**src/rtl/wfaa_job_sequencer.sv**
```systemverilog
//------------------------------------------------------------------------------
// wfaa_job_sequencer
//
// Runs one TALCO_WFAA alignment core through complete jobs. A job descriptor is
// accepted in IDLE. The reference tile and then the query tile are streamed
// from the shared sequence memory into the core's tile buffers. The sequencer
// then pulses start, waits for the core's stop, and reports completion through
// the done handshake.
//
// Ports
//   clk, rst                    clock, synchronous active-high reset
//   job_valid / job_ready       job descriptor handshake (ready only in IDLE)
//   job_id                      job tag, echoed on done_id
//   job_ref_base/job_query_base sequence memory start addresses
//   job_ref_len/job_query_len   requested lengths (clamped to MAX_TILE_SIZE)
//   mem_rd_en/mem_rd_addr       sequence memory read, data returns 1 cycle later
//   mem_rd_data                 sequence memory read data
//   loadData                    any tile buffer write this cycle
//   refWe/refAdr/refData        reference tile buffer write port
//   queryWe/queryAdr/queryData  query tile buffer write port
//   refLen/queryLen             clamped lengths of the current job
//   start                       one-cycle launch pulse to the core
//   stop                        core finished (only observed in RUN)
//   done_valid/done_ready       completion handshake
//   done_id/done_clamped        tag of finished job, a length was clamped
//------------------------------------------------------------------------------
`timescale 1ns/1ps
module wfaa_job_sequencer #(
   parameter int DATA_WIDTH        = 8,
   parameter int LOG_MAX_TILE_SIZE = 10,
   parameter int MAX_TILE_SIZE     = 1024,
   parameter int REF_LEN_WIDTH     = 14,
   parameter int QUERY_LEN_WIDTH   = 14,
   parameter int SEQ_ADDR_WIDTH    = 16,
   parameter int ID_WIDTH          = 4
) (
   input  logic                         clk,
   input  logic                         rst,
   // job descriptor
   input  logic                         job_valid,
   output logic                         job_ready,
   input  logic [ID_WIDTH-1:0]          job_id,
   input  logic [SEQ_ADDR_WIDTH-1:0]    job_ref_base,
   input  logic [SEQ_ADDR_WIDTH-1:0]    job_query_base,
   input  logic [REF_LEN_WIDTH-1:0]     job_ref_len,
   input  logic [QUERY_LEN_WIDTH-1:0]   job_query_len,
   // sequence memory
   output logic                         mem_rd_en,
   output logic [SEQ_ADDR_WIDTH-1:0]    mem_rd_addr,
   input  logic [DATA_WIDTH-1:0]        mem_rd_data,
   // core tile buffers
   output logic                         loadData,
   output logic                         refWe,
   output logic                         queryWe,
   output logic [LOG_MAX_TILE_SIZE-1:0] refAdr,
   output logic [LOG_MAX_TILE_SIZE-1:0] queryAdr,
   output logic [DATA_WIDTH-1:0]        refData,
   output logic [DATA_WIDTH-1:0]        queryData,
   output logic [REF_LEN_WIDTH-1:0]     refLen,
   output logic [QUERY_LEN_WIDTH-1:0]   queryLen,
   // core control
   output logic                         start,
   input  logic                         stop,
   // completion
   output logic                         done_valid,
   input  logic                         done_ready,
   output logic [ID_WIDTH-1:0]          done_id,
   output logic                         done_clamped
);

   localparam logic [REF_LEN_WIDTH-1:0]   REF_MAX = REF_LEN_WIDTH'(MAX_TILE_SIZE);
   localparam logic [QUERY_LEN_WIDTH-1:0] QRY_MAX = QUERY_LEN_WIDTH'(MAX_TILE_SIZE);

   typedef enum logic [2:0] {
      IDLE,
      LOAD_REF,
      LOAD_QRY,
      DRAIN,
      START,
      RUN,
      DONE
   } state_t;

   state_t state;

   // Job fields that only matter after accept; no reset needed.
   logic [ID_WIDTH-1:0]       id_q;
   logic [SEQ_ADDR_WIDTH-1:0] qry_base_q;
   logic                      clamp_q;

   // Read-issue stage: tile index and stream of the read on mem_rd_en.
   logic [LOG_MAX_TILE_SIZE-1:0] rd_idx_p0;
   logic                         rd_qry_p0;

   logic [REF_LEN_WIDTH-1:0]   job_r;
   logic [QUERY_LEN_WIDTH-1:0] job_q;
   logic                       job_clamp;
   logic                       job_accept;
   logic                       last_ref;
   logic                       last_qry;

   function automatic logic [REF_LEN_WIDTH-1:0] sat_ref_len(
      input logic [REF_LEN_WIDTH-1:0] len
   );
      if (len > REF_MAX) return REF_MAX;
      return len;
   endfunction

   function automatic logic [QUERY_LEN_WIDTH-1:0] sat_qry_len(
      input logic [QUERY_LEN_WIDTH-1:0] len
   );
      if (len > QRY_MAX) return QRY_MAX;
      return len;
   endfunction

   assign job_r      = sat_ref_len(job_ref_len);
   assign job_q      = sat_qry_len(job_query_len);
   assign job_clamp  = (job_ref_len > REF_MAX) | (job_query_len > QRY_MAX);
   assign job_accept = job_valid & job_ready;

   // The read on the bus this cycle is the last of its stream.
   assign last_ref = (REF_LEN_WIDTH'(rd_idx_p0) == refLen - REF_LEN_WIDTH'(1));
   assign last_qry = (QUERY_LEN_WIDTH'(rd_idx_p0) == queryLen - QUERY_LEN_WIDTH'(1));

   // Write stage data is the memory return itself; the write enables and
   // addresses are the read-issue stage delayed by one cycle.
   assign refData   = mem_rd_data;
   assign queryData = mem_rd_data;
   assign loadData  = refWe | queryWe;

   always_ff @(posedge clk) begin
      if (job_accept) begin
         id_q       <= job_id;
         qry_base_q <= job_query_base;
         clamp_q    <= job_clamp;
      end
   end

   always_ff @(posedge clk) begin
      if (rst) begin
         state        <= IDLE;
         job_ready    <= 1'b1;
         mem_rd_en    <= 1'b0;
         mem_rd_addr  <= '0;
         rd_idx_p0    <= '0;
         rd_qry_p0    <= 1'b0;
         refWe        <= 1'b0;
         queryWe      <= 1'b0;
         refAdr       <= '0;
         queryAdr     <= '0;
         refLen       <= '0;
         queryLen     <= '0;
         start        <= 1'b0;
         done_valid   <= 1'b0;
         done_id      <= '0;
         done_clamped <= 1'b0;
      end else begin
         // ---- stage p0 -> p1: read issued last cycle becomes a tile write ----
         refWe   <= mem_rd_en & ~rd_qry_p0;
         queryWe <= mem_rd_en & rd_qry_p0;
         if (mem_rd_en & ~rd_qry_p0) refAdr   <= rd_idx_p0;
         if (mem_rd_en & rd_qry_p0)  queryAdr <= rd_idx_p0;

         // ---- read issue (p0) and sequencing ----
         start     <= 1'b0;
         mem_rd_en <= 1'b0;

         case (state)
            IDLE: begin
               if (job_accept) begin
                  job_ready <= 1'b0;
                  refLen    <= job_r;
                  queryLen  <= job_q;
                  rd_idx_p0 <= '0;
                  if (job_r != '0) begin
                     state       <= LOAD_REF;
                     mem_rd_en   <= 1'b1;
                     mem_rd_addr <= job_ref_base;
                     rd_qry_p0   <= 1'b0;
                  end else if (job_q != '0) begin
                     state       <= LOAD_QRY;
                     mem_rd_en   <= 1'b1;
                     mem_rd_addr <= job_query_base;
                     rd_qry_p0   <= 1'b1;
                  end else begin
                     state <= START;
                     start <= 1'b1;
                  end
               end
            end

            LOAD_REF: begin
               if (last_ref) begin
                  // Query stream follows with no bubble.
                  if (queryLen != '0) begin
                     state       <= LOAD_QRY;
                     mem_rd_en   <= 1'b1;
                     mem_rd_addr <= qry_base_q;
                     rd_idx_p0   <= '0;
                     rd_qry_p0   <= 1'b1;
                  end else begin
                     state <= DRAIN;
                  end
               end else begin
                  mem_rd_en   <= 1'b1;
                  mem_rd_addr <= mem_rd_addr + SEQ_ADDR_WIDTH'(1);
                  rd_idx_p0   <= rd_idx_p0 + LOG_MAX_TILE_SIZE'(1);
               end
            end

            LOAD_QRY: begin
               if (last_qry) begin
                  state <= DRAIN;
               end else begin
                  mem_rd_en   <= 1'b1;
                  mem_rd_addr <= mem_rd_addr + SEQ_ADDR_WIDTH'(1);
                  rd_idx_p0   <= rd_idx_p0 + LOG_MAX_TILE_SIZE'(1);
               end
            end

            // Final tile write lands while in DRAIN.
            DRAIN: begin
               state <= START;
               start <= 1'b1;
            end

            START: begin
               state <= RUN;
            end

            RUN: begin
               if (stop) begin
                  state        <= DONE;
                  done_valid   <= 1'b1;
                  done_id      <= id_q;
                  done_clamped <= clamp_q;
               end
            end

            DONE: begin
               if (done_ready) begin
                  state      <= IDLE;
                  done_valid <= 1'b0;
                  job_ready  <= 1'b1;
               end
            end

            default: begin
               state     <= IDLE;
               job_ready <= 1'b1;
            end
         endcase
      end
   end

endmodule

```
**config.mk**
```make
export PLATFORM = ihp-sg13g2
export DESIGN_NAME = wfaa_job_sequencer
export DESIGN_NICKNAME = d
export VERILOG_FILES = /design/src/rtl/wfaa_job_sequencer.sv
export SDC_FILE = /design/constraint.sdc
export NUM_CORES = 1
export LEC_CHECK = 0
export BUFFER_PORTS_ARGS = -buffer_cell sg13g2_buf_4
export CORE_MARGIN = 20
export CORE_UTILIZATION = 32
export CTS_BUF_LIST = sg13g2_buf_4
export CTS_CLUSTER_DIAMETER = 200
export CTS_CLUSTER_SIZE = 6
export DETAILED_ROUTE_END_ITERATION = 7
export GPL_TIMING_DRIVEN = 1
export PLACE_DENSITY = 0.57
export SETUP_SLACK_MARGIN = 0.4
export SKIP_CTS_REPAIR_TIMING = 1
export SLEW_MARGIN = 20
export SYNTH_ARGS = -nofsm -noshare
export SYNTH_HDL_FRONTEND = slang
export SYNTH_SLANG_ARGS = --single-unit
```
**constraint.sdc**
```tcl
create_clock -name clk -period 4.1 [get_ports clk]
set_input_delay 0.82 -clock clk [delete_from_list [all_inputs] [get_ports clk]]
set_output_delay 0.82 -clock clk [all_outputs]
set_load 0.01 [all_outputs]
```
==> key figures, run 1 <==
Worst setup path
  • Critical Path End Type: flip-flop
  • Reg2Reg Launch Point: refLen[2]
  • Setup crit start: job_ref_len[6]
  • Crit start category: input pin
  • Critical path's slowest cell: nand4_1
  • Worst EP required: 4.27 ns
  • Worst path max stage delay: between 0.4 and 0.5 ns
  • Crit Path Category: input pin to flip-flop
  • Top cell by count, worst path: nand4_1
  • Cell chain of the critical path: buf_4, nor4_1, nand4_1, or2_1, a22oi_1, nand4_1, a21oi_2, buf_1, nor2_1, a221oi_1
  • Worst Path Arrival: between 2 and 3 ns
  • Crit Path Max Fanout: 8

Placement
  • GPL Wtd Cong: 0.513
  • Count of input and output buffers: 138
  • Hpwl dp: 21,100 µm

Timing
  • Total negative setup slack: 0 ns
  • Max Fclk: 0.377 GHz
  • Slew margin rel.: 73.5%
  • Clk_skew: 0.0103 ns
  • Fin crit period: 2.66 ns
  • Final setup vio count: 0
  • Final Max Slew Viols: 0
  • Period utilization: 64.8%
  • Hold Fails Final Rpt: 0
  • Worst slew pin tran: 0.664 ns
  • Max-fanout violation count: 1
  • RSZ-0062 raised after global routing: no

Global routing
  • GRT overflow: 0
  • Pin count of the biggest net entering global routing: 17
  • Antenna violations before repair: 0
  • Vias in the first global route: 5,772
  • All-Layer GR Usage: 6.74%
  • First-pass GRT wire length: 39,900 µm

Synthesis
  • Yosys top cell by area: dfrbpq_1
  • Mapped Cells: 732
  • Cells taking the most area after synthesis: dfrbpq_1 44%, nand2_1 6.4%, mux2_1 6.3%, a21oi_1 5.9%, buf_1 3.7%
  • Post-synth top area share: 44.5%
  • Cell area after synthesis: 11,500 µm²
  • Main synth FF type: dfrbpq_1
  • YS warnings: 1
  • Distinct cells, synth: 38
  • Register bit total from synthesis: 104
  • Seq/Total Area, Yosys: between 40% and 50%
  • Avg Cell Area, Syn: 15.7 µm²

Final layout
  • Core Util, Final: 40.2%
  • Flip-flop and latch area: 5090 µm²
  • Area Growth Syn to Fin: 22.6%
  • Area of the multi-input gates: 5380 µm²
  • Fill cells: about 2,300
  • Share of cells above drive strength 1: 17.2%
  • Nets@finish: between 1,000 and 1,500
  • Ant diodes: 0

Hold path
  • Hold Startpoint: id_q[3]
  • Worst Hold Class: flip-flop to flip-flop

Run status
  • Failing checks: max-fanout violations
  • Status: complete, but fails checks

Die
  • Placeable Area: 34,900 µm²
  • Die Ht: 229 µm
  • Initial Util: roughly 33%
  • Row Count: 49
  • Io pins: 169
  • DIE AREA: 52,600 µm²
  • Die X: 229 µm
  • Tap cell count: 0

Detailed routing
  • Metal4 WL post-DR: 254 µm
  • WL final: 26,400 µm
  • Routed Metal2 length: 14,100 µm
  • Antenna-violating nets left: 0
  • Via-to-Cell Ratio: 5.56
  • # DRC: 0
  • Metal3 wire len: 12,000 µm
  • Via count: 5,413
  • Post-DR wirelength/cell: 27.1 µm
  • Initial DRC Count: about 170
  • DR pass1 iterations: 4

Power
  • Peak supply drop: just over 0.003 V
  • Leak: 1360 nW
  • P per Cell Area: 202 nW/µm²
  • Power Total: 2.84 mW

Clocking
  • Skew-Pair Late Insertion Delay: 0.31 ns
  • Clock Path Buffers: 2
  • Worst-path clk slew: roughly 0.060 ns
  • Total CTS buffers: 17
  • CTS Root Cell: buf_4
  • CTS tree: built
  • H-tree levels: 4
  • # clock sinks: 104

Job
  • Max-cap violations: 0
[final cells by class]
type,count,share of cell area [%]
inverter,17,0.658
sequential,104,36.3
tie,110,5.68
clock inverter,8,0.310
clock buffer,17,1.76
multi-input combinational,525,38.3
timing repair buffer,192,17.0
[worst max-delay path: cells and delay by family]
kind | cells | cell delay, ns
buffers and inverters | 2 | 0.25
AOI/OAI and AO/OA | 3 | 0.52
and+or+nand+nor | 5 | 1.24
[per-stage QoR]
stage | instance area [µm²] | instances | setup WS (ns) | hold slack (ns)
finish | 14100 | 973 | 1.44 | 0.294
global route | 14100 | 973 | 1.27 | 0.321
CTS | 14100 | 973 | 1.41 | 0.298
detailed placement | 13800 | 948 | 1.09 | 0.288
global placement | 13800 | 948 | 1.13 | 0.286
floorplan | 12200 | 840 | 1.89 | 0.271
[sequential cells by signal, indices dropped and copies added, names as in the netlist, 3 cells and up]
name,flops
done_id,4
id_q,4
mem_rd_addr,16
qry_base_q,16
queryAdr,10
queryLen,11
rd_idx_p0,10
refAdr,10
refLen,11
state,3
[layout by cell type, fill, tap and decap left out, types with 13 or more instances in the layout]
master	instances
buf_4	155
dfrbpq_1	104
tiehi	104
nand2_1	101
a21oi_1	74
buf_1	54
nor2_1	41
mux2_1	40
o21ai_1	34
nand3_1	30
inv_1	25
nand2b_1	20
a21o_1	19
nor2b_1	18
nor4_1	18
nor3_1	16
a221oi_1	16
a22oi_1	13
[worst paths after layout]
check / end / slack, ns / cells after the start
setup reg to reg: mem_rd_addr[5] / 1.59 / 10
hold reg to reg: done_id[3] / 0.29 / 2
hold / removal: done_id[3] / 0.29 / 2
setup / recovery: mem_rd_addr[0] / 1.44 / 10
[cells in the mapped netlist, types with 12 or more instances]
cell type  count
inv_1         17
nor3_1        16
o21ai_1       34
nor2_1        41
a22oi_1       13
nor2b_1       18
nand2_1      101
a21o_1        19
dfrbpq_1     104
nand3_1       30
a21oi_1       74
nand2b_1      20
a221oi_1      16
buf_8         12
nor4_1        18
buf_1         58
and2_1        12
mux2_1        40
[cell families after synthesis]
family,synth area share [%]
xor gates and xnor gates,2.15
and+or+nand+nor,23.8
muxes,6.86
buffers and inverters,8.44
AOI/OAI and AO/OA,14.2
other,0.127
DFF,44.5
[where the power goes]
part | internal, mW | switching (mW) | total [mW]
clock | 0.158 | 0.237 | 0.396
sequential | 1.56 | 0.0947 | 1.65
combinational | 0.343 | 0.445 | 0.788
total | 2.06 | 0.777 | 2.84
[routing by layer]
layer / up-vias / part of all wire, % / track usage, %
Metal3: 28 / 45 / 11.0
Metal1: 2969 / - / -
Metal4: 0 / 0.96 / 0
Metal5: - / 0 / 0
Metal2: 2416 / 54 / 16.5
No activity file was read; power rests on OpenSTA's default activity.
==> run 2: changes to the inputs <==
==> constraint.sdc (replaced) <==
create_clock -name clk -period 2.6 [get_ports clk]
set_input_delay 0.52 -clock clk [delete_from_list [all_inputs] [get_ports clk]]
set_output_delay 0.52 -clock clk [all_outputs]
set_load 0.01 [all_outputs]
==> run 2 against run 1 <==
Sequential cell count unchanged. Clock-buffer cell count unchanged. Clock power is 56% higher. Setup slack got worse by 0.89 ns. Total power increased by 59%. Wire length decreased by 0.40%. Non-clock buffer count increased by 17. Cell count increased by 1.7%. First-iteration DRC count increased by 4.2%. Cell area grew 1.1%. Hold slack better by 0.0055 ns. Via count increased by 2.0%. Largest cell class unchanged. Critical endpoint is now rd_idx_p0[4]. The flow still finishes with violations (max-fanout violations).
==> key figures, run 2 (same netlist as run 1, synthesis figures left out) <==
Run status
  • Status: complete, but fails checks
  • Failing checks: max-fanout violations

Timing
  • RSZ-0062 raised after global routing: no
  • Hold Fails Final Rpt: 0
  • Max-fanout violation count: 1
  • Total negative setup slack: 0 ns
  • Final Max Slew Viols: 0
  • Period utilization: 78.7%
  • Hold WS: 0.300 ns
  • Fin crit period: a little over 2 ns
  • PnR worst setup slack: between 0.5 and 0.6 ns
  • Clk_skew: 0.0110 ns
  • Worst slew pin tran: 0.281 ns
  • Max Fclk: 0.489 GHz
  • Slew margin rel.: between 80% and 90%
  • Final setup vio count: 0

Die
  • Initial Util: between 30% and 40%
  • DIE AREA: between 50,000 and 60,000 µm²
  • Io pins: ~170
  • Row Count: roughly 50
  • Die Ht: 229 µm
  • Tap cell count: 0
  • Placeable Area: 34,900 µm²
  • Die X: 229 µm

Placement
  • Setup Slack @ Placement: around 0.26 ns
  • GPL Wtd Cong: between 0.5 and 0.6
  • Count of input and output buffers: 138
  • Hpwl dp: 21,100 µm

Worst setup path
  • Critical path's slowest cell: or4_1
  • Worst path max stage delay: approximately 0.29 ns
  • WP depth: 11
  • Crit Path Category: flip-flop to flip-flop
  • Crit Path Max Fanout: 8
  • Crit-path leading delay family: simple AND/OR/NAND/NOR gates
  • Top cell by count, worst path: buf_1
  • Cell chain of the critical path: or4_1, nor4_2, mux2_2, nor3_1, and3_2, buf_1, a221oi_1, buf_2, buf_1, a21oi_1, a21o_1
  • Worst EP required: 2.79 ns
  • Worst Path Arrival: 2.24 ns
  • CP bufs+invs: 3
  • Crit start category: flip-flop
  • Critical Path End Type: flip-flop
  • R2R cell count: 11

Final layout
  • Share of cells above drive strength 1: ~18%
  • Fill cells: about 2,300
  • Largest regs: mem_rd_addr x16, qry_base_q x16
  • Ant diodes: 0
  • Commonest non-fill, non-tap cell in the layout: buf_4
  • Area of the multi-input gates: 5390 µm²
  • Nets@finish: approximately 1,100
  • Flip-flop and latch area: 5090 µm²
  • Area Growth Syn to Fin: 24.0%
  • Most frequent cells in the layout: 155 x buf_4, 104 x dfrbpq_1, 104 x tiehi

Power
  • P per Cell Area: between 300 and 400 nW/µm²
  • Leak: 1350 nW
  • Peak supply drop: 0.00416 V

Clocking
  • Total CTS buffers: 17
  • H-tree levels: 4
  • CTS tree: built
  • Clock Path Buffers: 2
  • # clock sinks: about 100
  • CTS Root Cell: buf_4
  • Worst-path clk slew: 0.05 ns
  • Skew-Pair Late Insertion Delay: 0.31 ns

Detailed routing
  • Antenna-violating nets left: 0
  • # DRC: 0
  • Via count: 5,521
  • WL final: 26,300 µm
  • Via-to-Cell Ratio: 5.58
  • Initial DRC Count: 174
  • Post-DR wirelength/cell: 26.5 µm
  • DR pass1 iterations: 4

Global routing
  • Grt Metal4 use: 0%
  • Global routing usage on Metal2: 16.1%
  • Antenna violations before repair: 0
  • Metal3 layer usage reported by global route: 11.1%
  • First-pass GRT wire length: 39,400 µm
  • GRT Max-Usage Layer: Metal2
  • All-Layer GR Usage: about 6.7%
  • GRT overflow: 0
  • Vias in the first global route: 5,708
  • Pin count of the biggest net entering global routing: 17

Hold path
  • Worst Hold Class: flip-flop to flip-flop
  • Worst hold path cell count: 2

Job
  • Max-cap violations: 0
-- run 2: cell count changes in the layout (fill, tap and decap cells not counted), sizes merged --
cell,previous run,this run
buf,209,226
-- run 2: area by class of cell --
class / count / share of cell area [%]
clock buffer: 17 / 1.74
clock inverter: 8 / 0.307
inverter: 17 / 0.651
multi-input combinational: 525 / 37.9
sequential: 104 / 35.9
tie: 110 / 5.62
timing repair buffer: 209 / 17.9
-- run 2: final timing paths --
kind	from	endpoint	slack, ns
max reg2reg	refLen[2]	rd_idx_p0[4]	0.55
max	refLen[2]	rd_idx_p0[4]	0.55
min reg2reg	id_q[2]	done_id[2]	0.30
min	id_q[2]	done_id[2]	0.30
-- run 2: per-stage QoR --
step	power (mW)	cell area, µm²	cells	utilization (%)
floorplan	3.52	12200	840	-
global placement	3.89	13800	953	39.5
detailed placement	3.89	13800	953	39.5
CTS	4.52	14100	978	40.3
global route	4.79	14200	990	40.7
finish	4.52	14200	990	40.7
-- run 2: power by group --
group | switching (mW) | internal [mW] | total [mW]
Sequential | 0.146 | 2.46 | 2.60
Clock | 0.367 | 0.249 | 0.617
Combinational | 0.712 | 0.588 | 1.30
Total | 1.22 | 3.29 | 4.52
-- run 2: routing by layer --
layer | up-vias | wire (µm) | part of all wire, %
Metal1 | 3004 | - | -
Metal2 | 2461 | 13900 | 53
Metal3 | 56 | 11900 | 45
Metal4 | 0 | 475 | 1.8
Metal5 | - | 0 | 0
-- run 2: tightest hold or removal path, delay by kind of cell, from the launching register on --
| kind | cells | cell delay (ns) |
|---|---|---|
| AND/OR/NAND/NOR | 1 | 0.03 |
| flip-flops | 1 | 0.19 |
| AO/OA/AOI/OAI | 1 | 0.05 |
==> run 3: changes to the inputs <==
--- a/config.mk
+++ b/config.mk
@@ -5,6 +5,7 @@
 export SDC_FILE = /design/constraint.sdc
 export NUM_CORES = 1
 export LEC_CHECK = 0
+export ABC_AREA = 1
 export BUFFER_PORTS_ARGS = -buffer_cell sg13g2_buf_4
 export CORE_MARGIN = 20
 export CORE_UTILIZATION = 32
==> constraint.sdc (replaced) <==
create_clock -name clk -period 2.1 [get_ports clk]
set_input_delay 0.42 -clock clk [delete_from_list [all_inputs] [get_ports clk]]
set_output_delay 0.42 -clock clk [all_outputs]
set_load 0.01 [all_outputs]
==> run 3 against run 2 <==
The flow still finishes with violations (max-fanout violations). Synthesized cell count rose by 17%. Global-route usage fell by 0.088 points. Clock skew rose by 0.0027 ns. Largest cell class unchanged. Wire length rose by 1.4%. Sequential power rose by 48%.
==> key figures, run 3 <==
Run status
  • Status: complete, but fails checks
  • Failing checks: max-fanout violations

Global routing
  • Vias in the first global route: 6,094
  • Antenna violations before repair: 0
  • GRT overflow: 0
  • Pin count of the biggest net entering global routing: 17
  • All-Layer GR Usage: 6.58%
  • First-pass GRT wire length: 39,400 µm

Detailed routing
  • Post-DR wirelength/cell: 22.7 µm
  • DR pass1 iterations: 4
  • Initial DRC Count: 174
  • WL final: 26,600 µm
  • Via count: 5,932
  • Antenna-violating nets left: 0
  • # DRC: 0
  • Via-to-Cell Ratio: 5.05

Die
  • Die X: 230 µm
  • Placeable Area: 35,200 µm²
  • DIE AREA: 53,100 µm²
  • Die Ht: about 230 µm
  • Initial Util: 32.9%
  • Tap cell count: 0
  • Io pins: 169
  • Row Count: between 40 and 50

Placement
  • GPL Wtd Cong: 0.521
  • DP Area: 14,400 µm²
  • Count of input and output buffers: 138
  • Hpwl dp: 21,700 µm

Clocking
  • H-tree levels: 4
  • Total CTS buffers: 17
  • CTS Root Cell: buf_4
  • Clock Path Buffers: 2
  • CTS tree: built
  • # clock sinks: 104
  • Skew-Pair Late Insertion Delay: 0.31 ns
  • Worst-path clk slew: about 0.060 ns

Synthesis
  • Yosys top cell by area: dfrbpq_1
  • Register bit total from synthesis: 104
  • YS warnings: 1
  • Synth top cells by count: 174 x nand2_1, 104 x dfrbpq_1, 92 x inv_1
  • Mapped Cells: 859
  • Distinct cells, synth: 36
  • Count leader, synth: nand2_1
  • Cell area after synthesis: approximately 12,000 µm²
  • Post-synth top area share: 43.9%
  • Main synth FF type: dfrbpq_1
  • Seq/Total Area, Yosys: 43.9%
  • Avg Cell Area, Syn: 13.5 µm²
  • Cells taking the most area after synthesis: dfrbpq_1 44%, nand2_1 11%, a21oi_1 6.6%, o21ai_1 6.0%, nand3_1 4.4%

Final layout
  • Nets@finish: between 1,000 and 1,500
  • Largest regs: mem_rd_addr x16, qry_base_q x16
  • Commonest non-fill, non-tap cell in the layout: buf_4
  • Most frequent cells in the layout: 161 x buf_4, 148 x nand2_1, 104 x tiehi
  • Share of cells above drive strength 1: 23.3%
  • Area Growth Syn to Fin: 32.9%
  • Ant diodes: 0
  • Cell area after layout: about 15,000 µm²

Worst setup path
  • R2r setup slk: 0.25 ns
  • Crit start category: flip-flop
  • Crit Path Category: flip-flop to flip-flop
  • Reg2Reg Launch Point: refLen[1]
  • Setup crit start: refLen[1]
  • Worst Path Arrival: approximately 2.1 ns
  • Critical Path End Type: flip-flop
  • R2R cell count: 17
  • Crit Path Max Fanout: 4
  • Crit Reg-Reg Endpoint: mem_rd_addr[8]
  • Worst setup path end: mem_rd_addr[8]
  • Worst EP required: between 2 and 2.5 ns

Timing
  • Period utilization: 88.2%
  • Total negative setup slack: 0 ns
  • Fin crit period: ~1.9 ns
  • Clk_skew: around 0.014 ns
  • RSZ-0062 raised after global routing: yes
  • Final setup vio count: 0
  • Worst slew pin tran: 0.284 ns
  • Final Max Slew Viols: 0
  • Max-fanout violation count: 1
  • Slew margin rel.: 88.7%
  • Max Fclk: 0.540 GHz
  • Hold Fails Final Rpt: 0

Power
  • Peak supply drop: 0.00960 V
  • Leak: between 1000 and 1500 nW
  • P per Cell Area: between 500 and 600 nW/µm²

Hold path
  • Worst Hold Class: input pin to flip-flop

Job
  • Max-cap violations: 0
-- run 3: cell types whose count changed in the layout (fill, tap and decap cells not counted), moves of 16 or more --
cell and delta:
buf_1 +16, nand3_1 +26, o21ai_1 +43, inv_1 +73, nor4_1 -17, nor2_2 +37
a21o_1 -18, nand2_1 +47, mux2_1 -34, xnor2_1 +21, nand2_2 +30
-- run 3: where the power goes --
part           switching, mW  internal, mW
clock network          0.461         0.309
registers              0.343          3.50
logic                   1.97          1.91
-- run 3: stage by stage --
step                      worst slack (ns)  instances  hold WS [ns]  total power, mW  util [%]
after CTS                           0.0741       1142         0.254             7.84      41.7
after global routing                 0.103       1174         0.231             9.07      43.8
after global placement               0.128       1117         0.277             7.02      40.9
after detailed placement             0.100       1117         0.281             7.05      40.9
final                                0.248       1174         0.270             8.49      43.8
after floorplan                      0.362        967         0.266             6.00         -
-- run 3: kinds of logic (layout without fill, tap and decap cells) --
group / Yosys count / in the layout / share of synthesized area [%]
AOI/OAI and AO/OA: 180 / 180 / 14.5
other: 2 / 110 / 0.125
buffers and inverters: 158 / 365 / 9.67
xor gates and xnor gates: 32 / 32 / 4.01
muxes: 6 / 6 / 0.939
and+or+nand+nor: 377 / 377 / 26.9
DFF: 104 / 104 / 43.9
-- run 3: per-layer routing --
metal | share of wire (%) | track usage [%] | routed length (µm)
Metal4 | 1.3 | 0.0166 | 344
Metal3 | 45 | 11.4 | 12100
Metal5 | 0.13 | 0 | 34
Metal2 | 53 | 15.2 | 14100
-- run 3: worst min-delay path by stage --
stage                    from        endpoint  cells past startpoint
3_3_place_gp   qry_base_q[11]  qry_base_q[11]                      2
4_1_cts                   rst         queryWe                      2
5_1_grt                   rst    rd_idx_p0[9]                      2
2_1_floorplan  qry_base_q[10]  qry_base_q[10]                      2
3_5_place_dp    qry_base_q[6]   qry_base_q[6]                      2
6_report                  rst    rd_idx_p0[9]                      2
-- run 3: final cells by class --
class                   count  area, µm²
fillers                  2241      19800
multi-input cells         595       5570
flip-flops and latches    104       5100
repair buffers            246       3120
tie cells                 110        798
inverters                  94        533
clock buffers              17        247
clock inverters             8       43.5
-- run 3: worst max-delay path, cell delays in order (launching register included) --
cell      delay, ns
dfrbpq_2       0.21
nor2_2         0.10
nand4_1        0.19
buf_2          0.13
nand2_1        0.05
nand2_2        0.05
xnor2_1        0.09
nor2_1         0.06
nand2_1        0.07
nor2_2         0.09
nand3_1        0.16
buf_1          0.11
a21oi_2        0.09
buf_8          0.11
buf_8          0.07
nand3_1        0.08
nand2_2        0.05
nor2_2         0.03
